`src/rtl/sdram_rr_arbiter.sv`:
```
// Round-robin arbiter multiplexing NREQ requesters onto the single tsdram command port.
// One command is latched per grant and held until cmd_ack; read beats are steered to the last acked owner.
module sdram_rr_arbiter #(
  parameter int NREQ = 3,
  parameter int IDW  = 2
) (
  input  logic                 clk,
  input  logic                 reset,
  input  logic [2*NREQ-1:0]    req_i,
  input  logic [2*NREQ-1:0]    mask_i,
  input  logic [26*NREQ-1:0]   addr_i,
  input  logic [16*NREQ-1:0]   wdata_i,
  input  logic [NREQ-1:0]      lock_i,
  output logic [NREQ-1:0]      ack_o,
  output logic [NREQ-1:0]      dvalid_o,
  output logic [1:0]           cmd_req,
  output logic [1:0]           cmd_mask,
  output logic [25:0]          cmd_addr,
  output logic [15:0]          cmd_din,
  input  logic                 cmd_ack,
  input  logic                 data_valid,
  output logic [IDW-1:0]       owner_o,
  output logic                 busy_o
);

  typedef enum logic [1:0] {S_IDLE, S_WAIT, S_END} state_t;

  state_t           r_state, w_next;
  logic [IDW-1:0]   r_rr_ptr, r_owner, r_downer;
  logic [IDW-1:0]   w_win, w_win_inc, w_idx;
  logic             w_found;
  logic [NREQ-1:0]  w_pend, r_ack;
  logic [1:0]       w_code, w_mask;
  logic [25:0]      w_addr;
  logic [15:0]      w_wdata;
  logic [1:0]       r_cmd_req, r_cmd_mask;
  logic [25:0]      r_cmd_addr;
  logic [15:0]      r_cmd_din;

  // Reserved code 11 never counts as a request.
  always_comb begin
    w_pend = '0;
    for (int i = 0; i < NREQ; i++) begin
      w_pend[i] = (req_i[2*i +: 2] == 2'b01) || (req_i[2*i +: 2] == 2'b10);
    end
  end

  always_comb begin
    w_found = 1'b0;
    w_win   = '0;
    w_idx   = r_rr_ptr;
    if (lock_i[r_owner] && w_pend[r_owner]) begin
      w_found = 1'b1;
      w_win   = r_owner;
    end else begin
      for (int k = 0; k < NREQ; k++) begin
        if (!w_found && w_pend[w_idx]) begin
          w_found = 1'b1;
          w_win   = w_idx;
        end
        w_idx = (w_idx == IDW'(NREQ-1)) ? '0 : w_idx + IDW'(1);
      end
    end
    w_win_inc = (w_win == IDW'(NREQ-1)) ? '0 : w_win + IDW'(1);
  end

  always_comb begin
    w_code  = '0;
    w_mask  = '0;
    w_addr  = '0;
    w_wdata = '0;
    for (int i = 0; i < NREQ; i++) begin
      if (w_win == IDW'(i)) begin
        w_code  = req_i[2*i +: 2];
        w_mask  = mask_i[2*i +: 2];
        w_addr  = addr_i[26*i +: 26];
        w_wdata = wdata_i[16*i +: 16];
      end
    end
    // Line reads are burst-aligned on 8 words.
    if (w_code == 2'b10) w_addr[2:0] = 3'b000;
  end

  always_ff @(posedge clk or negedge reset) begin
    if (!reset) r_state <= S_IDLE;
    else        r_state <= w_next;
  end

  always_comb begin
    w_next = r_state;
    case (r_state)
      S_IDLE:  if (w_found) w_next = S_WAIT;
      S_WAIT:  if (cmd_ack) w_next = S_END;
      S_END:   w_next = S_IDLE;
      default: w_next = S_IDLE;
    endcase
  end

  always_ff @(posedge clk or negedge reset) begin
    if (!reset) begin
      r_cmd_req  <= '0;
      r_cmd_mask <= '0;
      r_cmd_addr <= '0;
      r_cmd_din  <= '0;
      r_owner    <= '0;
      r_downer   <= '0;
      r_rr_ptr   <= '0;
      r_ack      <= '0;
    end else begin
      r_ack <= '0;
      case (r_state)
        S_IDLE: begin
          if (w_found) begin
            r_cmd_req  <= w_code;
            r_cmd_mask <= w_mask;
            r_cmd_addr <= w_addr;
            r_cmd_din  <= w_wdata;
            r_owner    <= w_win;
            r_rr_ptr   <= w_win_inc;
          end
        end
        S_WAIT: begin
          if (cmd_ack) begin
            r_cmd_req <= 2'b00;
            r_ack     <= NREQ'(1) << r_owner;
            r_downer  <= r_owner;
          end
        end
        default: ;
      endcase
    end
  end

  // Read beats follow the owner of the most recently acked command.
  always_comb begin
    dvalid_o = '0;
    for (int i = 0; i < NREQ; i++) begin
      dvalid_o[i] = data_valid && (r_downer == IDW'(i));
    end
  end

  assign ack_o    = r_ack;
  assign cmd_req  = r_cmd_req;
  assign cmd_mask = r_cmd_mask;
  assign cmd_addr = r_cmd_addr;
  assign cmd_din  = r_cmd_din;
  assign owner_o  = r_owner;
  assign busy_o   = (r_state != S_IDLE);

endmodule

```
`config.mk`:
```
export PLATFORM = asap7
export DESIGN_NAME = sdram_rr_arbiter
export DESIGN_NICKNAME = d
export VERILOG_FILES = /design/src/rtl/sdram_rr_arbiter.sv
export SDC_FILE = /design/constraint.sdc
export NUM_CORES = 1
export LEC_CHECK = 0
export BUFFER_PORTS_ARGS = -buffer_cell BUFx2_ASAP7_75t_R
export CAP_MARGIN = 20
export CORE_MARGIN = 2
export CORE_UTILIZATION = 48
export CORNER = BC
export CTS_CLUSTER_DIAMETER = 25
export DETAILED_ROUTE_END_ITERATION = 6
export HOLD_SLACK_MARGIN = 15.0
export PLACE_DENSITY = 0.83
export SYNTH_ARGS = -nofsm -noshare
export SYNTH_HDL_FRONTEND = slang
export SYNTH_SLANG_ARGS = --single-unit
export TNS_END_PERCENT = 10
```
`constraint.sdc`:
```
# times in ps, capacitances in fF
create_clock -name clk -period 240 [get_ports clk]
set_input_delay 24 -clock clk [delete_from_list [all_inputs] [get_ports clk]]
set_output_delay 24 -clock clk [all_outputs]
set_load 5 [all_outputs]
```
# --- Word-level counts from Yosys, hierarchy flattened ---
# Index checks and enable logic that the tools add are counted.
totals:
  reg_bits: 57
  inputBits: 145
op_classes:
  n_mux: 44
  eq_ne: 16
  order_cmp: 4
  n_reduce_logical: 20
  add_sub_neg: 3
  shifts: 1
ops:
  columns: ["cell", "count"]
  rows:
  - ["$mux 26", 3]
  - ["$mux 16", 3]
  - ["$mux 2", 17]
  - ["$eq 2x2->1 const B", 8]
  - ["$eq 2x1->1 const B", 6]
  - ["$lt 2x3->1 const B", 4]
  - ["$mux 1", 11]
  - ["$bmux 1 s2", 5]
  - ["$mux 3", 3]
  - ["$pmux 2 s2", 2]
  - ["$add 2x1->2 const B", 3]
  - ["$logic_and 1x1->1", 6]
  - ["$logic_not 2->1", 3]
  - ["$reduce_and 2->1", 3]
  - ["$ne 2x2->1 const B", 2]
  - ["$reduce_bool 2->1", 2]
  - ["$logic_or 1x1->1", 3]
  - ["$reduce_and 3->1", 1]
  - ["$shl 1x2->3 const A", 1]
  - ["$logic_not 1->1", 2]

# --- Longest topological paths before layout ---
# Gate-level depths: netlist (run 1).
depth:
  word_depth: 20
  ltp_mapped: 9
  mapped_depth_nobuf: 7

# --- Worst setup path before layout (run 1) ---
# Ideal clock, no wire load.
synth_path:
  path_type: "register to register"
  from: "register r_rr_ptr[1]"
  to: "register r_cmd_addr[11], in the netlist cmd_addr[11]"
  stages_incl_launch_ff: 10
  required_time_ps: 225.3
  arrival_time_ps: 202.4
  n_path_buf: 3
  setup_ps: 14.7
  path_slack_ps: 22.9
  path_cell_list: "DFFASRHQNx1 > BUFx6f > INVx3 > AND4x2 > AO31x2 > BUFx3 > BUFx2 > AO32x1 > AO21x1 > OA21x2"
synth_between:
  elab_chain_cells: 16
  word_cells_on_any_way: 33
synth_lines:
  columns: ["element", "line", "text"]
  rows:
  - ["start: declaration", "29", "logic [IDW-1:0] r_rr_ptr, r_owner, r_downer;"]
  - ["start signal: assignment", "119", "r_rr_ptr <= w_win_inc;"]
  - ["parallel branches: the longest is 16 deep, another holds $add 2x1->2", null, null]
  - ["end signal: assignment", "116", "r_cmd_addr <= w_addr;"]
  - ["end: declaration", "37", "logic [25:0] r_cmd_addr;"]
# Several ways; the timed one is not identified. The select of a mux whose other input is x is not followed.
# A chain may end at the register's enable or synchronous reset.

# --- Worst setup path after layout (run 1) ---
layout_path:
  from: "register r_rr_ptr[1]"
  to: "register r_cmd_din[3], in the netlist cmd_din[3]"
layout_between:
  elab_chain_cells: 16
  word_cells_on_any_way: 33
layout_lines:
  columns: ["element", "line", "text"]
  rows:
  - ["parallel branches: the longest is 16 deep, another holds $add 2x1->2", null, null]
  - ["end signal: assignment", "117", "r_cmd_din <= w_wdata;"]
  - ["end: declaration", "38", "logic [15:0] r_cmd_din;"]
# Several ways; the timed one is not identified. The select of a mux whose other input is x is not followed.

==> results of run 1 <==
cells by family (layout without fill, tap and decap cells):
group                  Yosys count  after routing
flip-flops                      56             56
AO/OA/AOI/OAI                  155            155
AND/OR/NAND/NOR                 72             72
XOR/XNOR                         5              5
buffers and inverters           95            437
other                            1             56
Yosys cell counts:
master and count:
AOI211x1 5, DFFASRHQNx1 56, AOI21x1 2, OR4x1 1, INVx1 60, INVx3 1, TIEHIx1 1, XNOR2x2 1
AND2x2 7, OR3x1 2, AO31x2 1, BUFx3 9, XOR2x1 1, OAI22x1 6, BUFx4f 2, AOI22x1 2
BUFx2 21, NOR2x1 1, AO32x1 40, AND4x2 1, AND3x1 16, XOR2x2 2, AO22x2 3, BUFx6f 2
AO221x1 1, OAI21x1 4, XNOR2x1 1, OA22x2 1, OA21x2 43, NAND2x1 44, AO21x1 47
power by group through the flow:
stage	sequential, W	combinational, W	clock (W)
final	0.000750	0.00191	0.000170
after CTS	0.000751	0.00186	0.000171
after global routing	0.000761	0.00197	0.000179
after detailed placement	0.000764	0.00178	0
after global placement	0.000761	0.00176	0
after floorplan	0.000738	0.00146	0
area by class of cell:
| cell class | instances | area, µm² |
|---|---|---|
| timing repair buffer | 368 | 27.3 |
| multi-input combinational | 232 | 24.1 |
| sequential | 56 | 21.2 |
| clock inverter | 2 | 0.175 |
| fill | 483 | 21.3 |
| tie | 56 | 2.45 |
| inverter | 61 | 2.70 |
| tap | 74 | 2.16 |
| clock buffer | 6 | 0.539 |
worst paths after layout:
path,endpoint,from,cells past startpoint
min reg2reg,cmd_din[14]$_DFFE_PN0P_,cmd_din[14]$_DFFE_PN0P_,1
max in group asynchronous,cmd_din[9]$_DFFE_PN0P_,reset,4
min,cmd_addr[11]$_DFFE_PN0P_,reset,4
min in group clk,cmd_addr[18]$_DFFE_PN0P_,addr_i[18],4
max reg2reg,cmd_din[3]$_DFFE_PN0P_,r_rr_ptr[1]$_DFFE_PN0P_,9
max,cmd_din[3]$_DFFE_PN0P_,r_rr_ptr[1]$_DFFE_PN0P_,9
flip-flops by register name, indices dropped and copies added, names as in the netlist:
name / count
owner_o: 1
cmd_addr: 26
cmd_din: 16
r_rr_ptr: 2
ack_o: 3
r_downer: 2
cmd_req: 2
cmd_mask: 2
r_state: 2
worst min-delay path: cells and delay by family:
kind                   cells  cell delay, ps
buffers and inverters      4              70
through the flow:
step | setup WS, ps | instance area (µm²) | std cells
after floorplan | 22.9 | 53.3 | 439
after global placement | 10.6 | 68.9 | 697
after detailed placement | 5.05 | 68.9 | 697
after CTS | 2.49 | 77.7 | 815
after global routing | -3.15 | 80.7 | 855
final | 1.95 | 80.7 | 855
cells in the final DEF (no fill, tap or decap):
cell         instances
BUFx2              351
INVx1               60
DFFASRHQNx1         56
TIEHIx1             56
AO21x1              46
NAND2x1             43
OA21x2              43
AO32x1              40
BUFx3               19
AND3x1              16
AND2x2               7
OAI22x1              6
AOI211x1             5
OAI21x1              4
AO22x2               3
BUFx6f               3
INVx3                2
XOR2x2               2
OR3x1                2
AOI21x1              2
AOI22x1              2
XOR2x1               1
NOR2x1               1
XNOR2x1              1
AO21x2               1
OR4x1                1
XNOR2x2              1
AND4x2               1
AO31x2               1
OA22x2               1
AO221x1              1
NAND2x2              1
INVx5                1
BUFx8                1
metal layers:
metal | global-route usage [%] | up-vias | share of wire [%]
M7 | 0.250 | - | 0.21
M6 | 0.0294 | 2 | 0
M5 | 5.09 | 2 | 7.5
M4 | 7.08 | 127 | 18
M3 | 19.0 | 584 | 46
M2 | 18.5 | 2820 | 29
M1 | - | 2065 | -
repair_timing:
action,CTS,global route
resized for setup,0,1
setup endpoints to repair,3,21
setup buffers,1,2
pin swaps,0,1
hold buffers,109,38
endpoints found under the hold margin,100,28
==> qor.yml, run 1 <==
outcome:
  status: "completed"
logic_synthesis:
  synth_area_per_cell_um2: 0.132
  synthDistinctLibCells: 31
  ys_seq_area_share_pct: 41.7
  synthAdderAreaFrac_pct: 0
  syn_inst: 384
  synth_top_area_share_pct: 41.7
  ys_warn_count: 1
  synth_area_um2: 50.9
  synth_comb_area_leader: "compound AO/OA/AOI/OAI gates"
  synth_top_cell_by_area: "DFFASRHQNx1"
  synth-xor-area-share_pct: 1.63
  synthTopCellsByArea: "DFFASRHQNx1 42%, AO32x1 9.2%, OA21x2 8.6%"
  synth-simple-area-share_pct: 12.5
  synth-compound-area-share_pct: 33.2
  synth_seq_cells: 56
clock_tree:
  clkTransAtPathRegs_ps: 39
  clock_sinks: 56
  htreeDepth: 2
  cts_buffers: 5
  cts_root_buf: "BUFx2"
  cts_max_path_buffers: 2
  insertion_delay_ps: 46
  cts_tree: "done"
global_routing:
  grt_overflow: 0
  grt_use_total_pct: 10.1
  grt_pass1_vias: 5050
  grt_max_degree: 57
  grt_pass1_wl_um: 2680
critical_path:
  cp_slowest_cell: "DFFASRHQNx1"
  endpoint_kind: "register"
  start_kind: "register"
  worstSetupPathType: "reg -> reg"
  crit_family: "compound AO/OA/AOI/OAI gates"
  worstPathCellList: "INVx3, AND4x2, AOI21x1, AND2x2, BUFx3, AO32x1, AO21x1, BUFx2, OA21x2"
  worst-path-buf-inv: 3
  cp_max_fo: 16
  arrival_ps: 287
  max_stage_delay_ps: 57
  crit_required_ps: 289
  r2r_setup_slack_ps: 2
route:
  initialDrtViolationCount: 225
  wl_m3_um: 864
  wl_m4_um: 333
  vias: 5600
  wirelength_m2_um: 544
  drt_pass1_iterations: 4
  antenna_left: 0
  routed_wl_um: 1890
  vias_per_cell: 6.55
  drc: 0
  wl_per_cell_um: 2.21
cells_and_area:
  antenna_cells: 0
  fin_util_pct: 79.1
  area_delta_synth_final_pct: 58.7
  nets: 925
  layout-drive-gt1-share_pct: 56.1
die:
  coreArea_um2: 102
  dieArea_um2: 204
  start_util_pct: 49.9
  pin_count: 200
  fp.dieW_um: 14.3
  placementRows: 37
  die-height_um: 14.3
power_and_ir_drop:
  power.switching_w: 0.00128
  power.density_nw_per_um2: 35000
  ir_worst_vdd_mv: 14.5
  power.total_w: 0.00283
  clock_power_share_pct: 6.0
  power_frac_seq_pct: 26.6
  comb_power_share_pct: 67.4
  p_int_w: 0.00154
  swShare_pct: 45.4
  power_leakage_nw: 40.3
timing:
  holdWs_ps: 15.6
  period_share_pct: 99.2
  hold_viol_final: 0
  max_freq_ghz: 4.20
  slew_viol_final: 0
  rsz0062_at_grt: "true"
  slew_headroom_pct: 48.1
  fin_crit_ps: 238
  setup_viol: 0
  worstMarginPinSlew_ps: 166
  setup_tns_ps: 0
  fin_skew_ps: 5.81
placed_design:
  dp_hpwl_um: 1320
  gp_congestion: 0.591
  numPortBuffers: 199
run:
  drv_cap: 0
worst_hold_path:
  holdCritPathClass: "in -> async"
(Power assumes the default switching activity.)
==> inputs of run 2 (changes only) <==
--- a/config.mk
+++ b/config.mk
@@ -6,14 +6,15 @@
 export NUM_CORES = 1
 export LEC_CHECK = 0
 export BUFFER_PORTS_ARGS = -buffer_cell BUFx2_ASAP7_75t_R
-export CAP_MARGIN = 20
+export CELL_PAD_IN_SITES_DETAIL_PLACEMENT = 1
+export CELL_PAD_IN_SITES_GLOBAL_PLACEMENT = 1
 export CORE_MARGIN = 2
-export CORE_UTILIZATION = 48
+export CORE_UTILIZATION = 36
 export CORNER = BC
 export CTS_CLUSTER_DIAMETER = 25
 export DETAILED_ROUTE_END_ITERATION = 6
 export HOLD_SLACK_MARGIN = 15.0
-export PLACE_DENSITY = 0.83
+export PLACE_DENSITY_LB_ADDON = 0.1
 export SYNTH_ARGS = -nofsm -noshare
 export SYNTH_HDL_FRONTEND = slang
 export SYNTH_SLANG_ARGS = --single-unit
==> run 2 against run 1 <==
Worst setup slack better by 0.47 ps. Maximum frequency up 0.20%. Sequential cell count unchanged. Clock power up 20%. Utilization down 21 points. Power up 0.21%. First-iteration DRC count down 58%. Combinational power about the same. Global-route usage down 1.1 points. Critical endpoint is now cmd_addr[1]$_DFFE_PN0P_. Largest power group unchanged.
==> qor.yml, run 2 (synthesized netlist as in run 1, its figures left out) <==
power_and_ir_drop:
  power.total_w: 0.00283  # +0.21%
  power.density_nw_per_um2: 35200  # +0.63%
  ir_worst_vdd_mv: 9.39  # -35%
  power_leakage_nw: 40.1  # -0.60%
cells_and_area:
  nets: 910  # -1.6%
  antenna_cells: 0  # unchanged
  largest_reg_flops: 26  # unchanged
  layout-drive-gt1-share_pct: 55.2  # -0.86 points
  layout_common_cells: "334 x BUFx2, 60 x INVx1, 56 x DFFASRHQNx1, 56 x TIEHIx1, 46 x AO21x1"
  area_delta_synth_final_pct: 58.0
  final_common_cell: "BUFx2"
clock_tree:
  cts_max_path_buffers: 2  # unchanged
  clock_sinks: 56  # unchanged
  cts_tree: "done"
  insertion_delay_ps: 46  # about the same
  htreeDepth: 2  # unchanged
  cts_root_buf: "BUFx4"
  cts_buffers: 5  # unchanged
  clkTransAtPathRegs_ps: 22  # -17 ps
timing:
  period_share_pct: 99.0  # -0.20 points
  slew_viol_final: 0  # unchanged
  max_freq_ghz: 4.21  # +0.20%
  layout_setup_ws_ps: 2.42  # +0.472 ps
  worstMarginPinSlew_ps: 101  # -65.1 ps
  hold_viol_final: 0  # unchanged
  fin_skew_ps: 3.57  # -2.24 ps
  setup_viol: 0  # unchanged
  slew_headroom_pct: 68.4  # +20 points
  fin_crit_ps: 238  # -0.472 ps
die:
  coreArea_um2: 137  # +35%
  start_util_pct: 37.0  # -13 points
  placementRows: 43  # +16%
  fp.dieW_um: 15.9  # +11%
  dieArea_um2: 252  # +24%
  die-height_um: 15.9  # +11%
  pin_count: 200  # unchanged
critical_path:
  endpoint_kind: "register"
  arrival_ps: 271  # -16 ps
  worstSetupPathType: "reg -> reg"
  start_kind: "register"
  cp_max_fo: 26  # +10
  crit_required_ps: 274  # -15 ps
  startpoint: "r_rr_ptr[1]$_DFFE_PN0P_"
  worstReg2RegStart: "r_rr_ptr[1]$_DFFE_PN0P_"
placed_design:
  place_ws_ps: 9.78  # +4.73 ps
  numPortBuffers: 199  # unchanged
  gp_congestion: 0.559  # -5.4%
  dp_hpwl_um: 1390  # +4.6%
global_routing:
  grt_pass1_vias: 5186  # +2.7%
  grt_max_degree: 57  # unchanged
  grt_pass1_wl_um: 2830  # +5.7%
  grt_overflow: 0  # unchanged
  grt_use_total_pct: 9.02  # -1.1 points
worst_hold_path:
  holdCritPathClass: "in -> reg"
  hp-start: "mask_i[4]"
route:
  vias_per_cell: 6.37  # -2.8%
  wirelength_m2_um: 627  # +15%
  drt_pass1_iterations: 4  # unchanged
  routed_wl_um: 2000  # +5.6%
  wl_m3_um: 965  # +12%
  initialDrtViolationCount: 95  # -58%
  wl_m4_um: 224  # -33%
  vias: 5426  # -3.1%
  antenna_left: 0  # unchanged
  wl_per_cell_um: 2.34  # +6.0%
  drc: 0  # unchanged
outcome:
  status: "completed"
run:
  drv_cap: 0  # unchanged
[run 2: changes by cell type in the layout (fill, tap and decap cells not counted), moves of 3 or more]
cell    delta
BUFx6f     +3
BUFx4      +5
BUFx3      -6
BUFx2     -17
[run 2: through the flow]
step | setup TNS [ps] | utilization, % | std cells | hold WS, ps | cell area [µm²]
final | 0 | 58.5 | 852 | 16.2 | 80.4
after CTS | 0 | 56.3 | 813 | 15.0 | 77.4
after floorplan | 0 | - | 439 | 7.10 | 53.3
after global placement | 0 | 50.5 | 707 | 32.9 | 69.3
after detailed placement | 0 | 50.5 | 707 | 33.3 | 69.3
after global routing | -0.708 | 58.5 | 852 | 15.0 | 80.4
[run 2: critical path: stages, from the launching register on]
cell and delay (ps):
DFFASRHQNx1 56, INVx3 13, AND4x2 31, OA22x2 23, BUFx3 29, AO32x1 22, OA21x2 16, BUFx2 13
AO22x2 15
[run 2: worst paths after layout]
| kind | to | slack [ps] | depth (start not counted) |
|---|---|---|---|
| max reg2reg | cmd_addr[1]$_DFFE_PN0P_ | 2 | 8 |
| max in group asynchronous | cmd_mask[1]$_DFFE_PN0P_ | 177 | 6 |
| min in group asynchronous | cmd_din[15]$_DFFE_PN0P_ | 23 | 5 |
| max | cmd_addr[1]$_DFFE_PN0P_ | 2 | 8 |
| min reg2reg | cmd_addr[6]$_DFFE_PN0P_ | 40 | 1 |
| min | cmd_mask[0]$_DFFE_PN0P_ | 16 | 4 |
[run 2: timing repair]
item,CTS,global route
gates resized for setup,0,2
setup buffers,0,2
endpoints found under the setup margin,0,17
endpoints found under the hold margin,100,28
hold buffers,98,37
[run 2: layer usage]
metal  part of all wire, %  GRT usage (%)
M2                      31           16.3
M3                      48           18.8
M4                      11           4.61
M6                       0              0
M5                     8.9           4.52
M7                       0              0
[run 2: area by class of cell]
cell class	instances	area (µm²)
Clock buffer	7	0.860
Multi-Input combinational cell	232	24.2
Tie cell	56	2.45
Fill cell	1139	56.9
Timing Repair Buffer	353	26.4
Inverter	61	2.70
Tap cell	86	2.51
Clock inverter	1	0.0729
Sequential cell	56	21.2
[run 2: where the power goes]
group	total (W)	internal, W	leakage (nW)	switching, W
logic	0.00188	0.000857	32.7	0.00102
registers	0.000749	0.000616	6.63	0.000133
clock network	0.000204	0.0000901	0.734	0.000113
==> inputs of run 3 (changes only) <==
==> constraint.sdc (replaced) <==
# times in ps, capacitances in fF
create_clock -name clk -period 240 [get_ports clk]
set_input_delay 48 -clock clk [delete_from_list [all_inputs] [get_ports clk]]
set_output_delay 48 -clock clk [all_outputs]
set_load 5 [all_outputs]
==> run 3 against run 2 <==
Global-route usage decreased by 1.3 points. First-iteration DRC count up 19%. Utilization shrank 6.9 points. Largest cell class is now multi-input combinational cells. Clock power shrank 5%. Routed wire length shrank 17%. Sequential cell count is the same.
==> qor.yml, run 3 (synthesized netlist as in run 1, its figures left out) <==
route:
  wl_m4_um: 204  # -8.9%
  vias: 4637  # -15%
  wl_m3_um: 718  # -26%
  vias_per_cell: 6.42  # +0.85%
  drc: 0  # unchanged
  routed_wl_um: 1650  # -17%
  wirelength_m2_um: 551  # -12%
  initialDrtViolationCount: 113  # +19%
  antenna_left: 0  # unchanged
  drt_pass1_iterations: 3  # -1
  wl_per_cell_um: 2.28  # -2.5%
worst_hold_path:
  holdCritPathClass: "in -> async"
outcome:
  status: "completed"
critical_path:
  start_kind: "register"
  arrival_ps: 261  # -10 ps
  endpoint_kind: "register"
  crit_required_ps: 273  # about the same
  worstSetupPathType: "reg -> reg"
  cp_max_fo: 20  # -23%
timing:
  fin_crit_ps: 228  # -9.18 ps
  hold_viol_final: 0  # unchanged
  slew_headroom_pct: 61.8  # -6.6 points
  setup_viol: 0  # unchanged
  period_share_pct: 95.2  # -3.8 points
  rsz0062_at_grt: "false"
  slew_viol_final: 0  # unchanged
  max_freq_ghz: 4.38  # +4.0%
  worstMarginPinSlew_ps: 122  # +21.1 ps
  layout_setup_ws_ps: 11.6  # +9.18 ps
  fin_skew_ps: 3.06  # -0.507 ps
die:
  fp.dieW_um: 15.9  # unchanged
  dieArea_um2: 252  # unchanged
  die-height_um: 15.9  # unchanged
  start_util_pct: 37.0  # unchanged
  coreArea_um2: 137  # unchanged
  pin_count: 200  # unchanged
  placementRows: 43  # unchanged
power_and_ir_drop:
  power.density_nw_per_um2: 38800  # +10%
  power_leakage_nw: 34.5  # -14%
  ir_worst_vdd_mv: 9.27  # -1.3%
  power.total_w: 0.00275  # -2.8%
cells_and_area:
  fin_util_pct: 51.7  # -6.9 points
  largest_reg_flops: 26  # unchanged
  antenna_cells: 0  # unchanged
  design_area_um2: 70.9  # -12%
  layout-drive-gt1-share_pct: 45.9  # -9.3 points
  final_common_cell: "BUFx2"
  layout_common_cells: "201 x BUFx2, 60 x INVx1, 56 x DFFASRHQNx1, 56 x TIEHIx1, 46 x AO21x1"
  nets: 781  # -14%
  area_delta_synth_final_pct: 39.5
placed_design:
  numPortBuffers: 199  # unchanged
  gp_congestion: 0.554  # -0.84%
  place_ws_ps: -5.55  # -15.3 ps
  dpl_cell_area_um2: 69.9  # +0.93%
  dp_hpwl_um: 1360  # -1.9%
clock_tree:
  clock_sinks: 56  # unchanged
  post_cts_resized: 0  # unchanged
  cts_root_buf: "BUFx4"
  cts_max_path_buffers: 2  # unchanged
  cts_tree: "done"
  insertion_delay_ps: 45  # about the same
  htreeDepth: 2  # unchanged
  clkTransAtPathRegs_ps: 22  # about the same
  cts_buffers: 5  # unchanged
run:
  drv_cap: 0  # unchanged
global_routing:
  grt_max_degree: 57  # unchanged
  grt_pass1_wl_um: 2450  # -13%
  grt_pass1_vias: 4620  # -11%
  grt_use_total_pct: 7.74  # -1.3 points
  grt_overflow: 0  # unchanged
## run 3: changes by cell type in the layout (fill, tap and decap cells not counted), sizes merged
cell / previous run / this run
BUF: 360 / 231
INV: 62 / 61
## run 3: what timing repair did
item / 4_1_cts / 5_1_grt
hold buffers: 2 / 0
hold endpoints to repair: 2 / 0
setup buffers: 0 / 0
## run 3: routing by layer
metal	vias to the layer above	GRT usage (%)
M1	1775	-
M2	2429	14.8
M3	306	14.6
M4	125	4.11
M5	2	4.77
M6	0	0
M7	-	0
## run 3: report_power, final
part	internal (W)	switching, W
clock network	0.0000878	0.000106
registers	0.000616	0.000133
logic	0.000820	0.000989
total	0.00152	0.00123
## run 3: layout make-up
class | instances | area, µm²
Clock buffer | 7 | 0.860
Fill cell | 1074 | 66.4
Inverter | 61 | 2.70
Multi-Input combinational cell | 232 | 24.1
Sequential cell | 56 | 21.2
Tap cell | 86 | 2.51
Tie cell | 56 | 2.45
Timing Repair Buffer | 224 | 17.1
## run 3: through the flow
stage	hold WS [ps]	std cells	setup TNS [ps]
after global placement	38.5	713	-13.3
final	17.6	722	0
after floorplan	31.1	439	0
after detailed placement	38.7	713	-72.6
after CTS	17.6	722	0
after global routing	15.8	722	0
## run 3: final timing paths
kind	start	end	slack (ps)	depth (start not counted)
worst min register to register	cmd_addr[10]$_DFFE_PN0P_	cmd_addr[10]$_DFFE_PN0P_	39	1
min in group clk	wdata_i[14]	cmd_din[14]$_DFFE_PN0P_	19	3
worst min-delay path	reset	cmd_mask[1]$_DFFE_PN0P_	18	3
max in group asynchronous	reset	cmd_din[11]$_DFFE_PN0P_	180	3
worst max register to register	r_rr_ptr[1]$_DFFE_PN0P_	cmd_addr[2]$_DFFE_PN0P_	12	9
worst max-delay path	r_rr_ptr[1]$_DFFE_PN0P_	cmd_addr[2]$_DFFE_PN0P_	12	9
## run 3: worst max-delay path, stage by stage (launching register included)
cell         delay [ps]
DFFASRHQNx1          53
BUFx3                20
AND3x1               24
NAND2x1              10
AO31x2               19
AOI22x1              19
BUFx6f               21
AND2x2               18
OA21x2               15
AO22x2               15
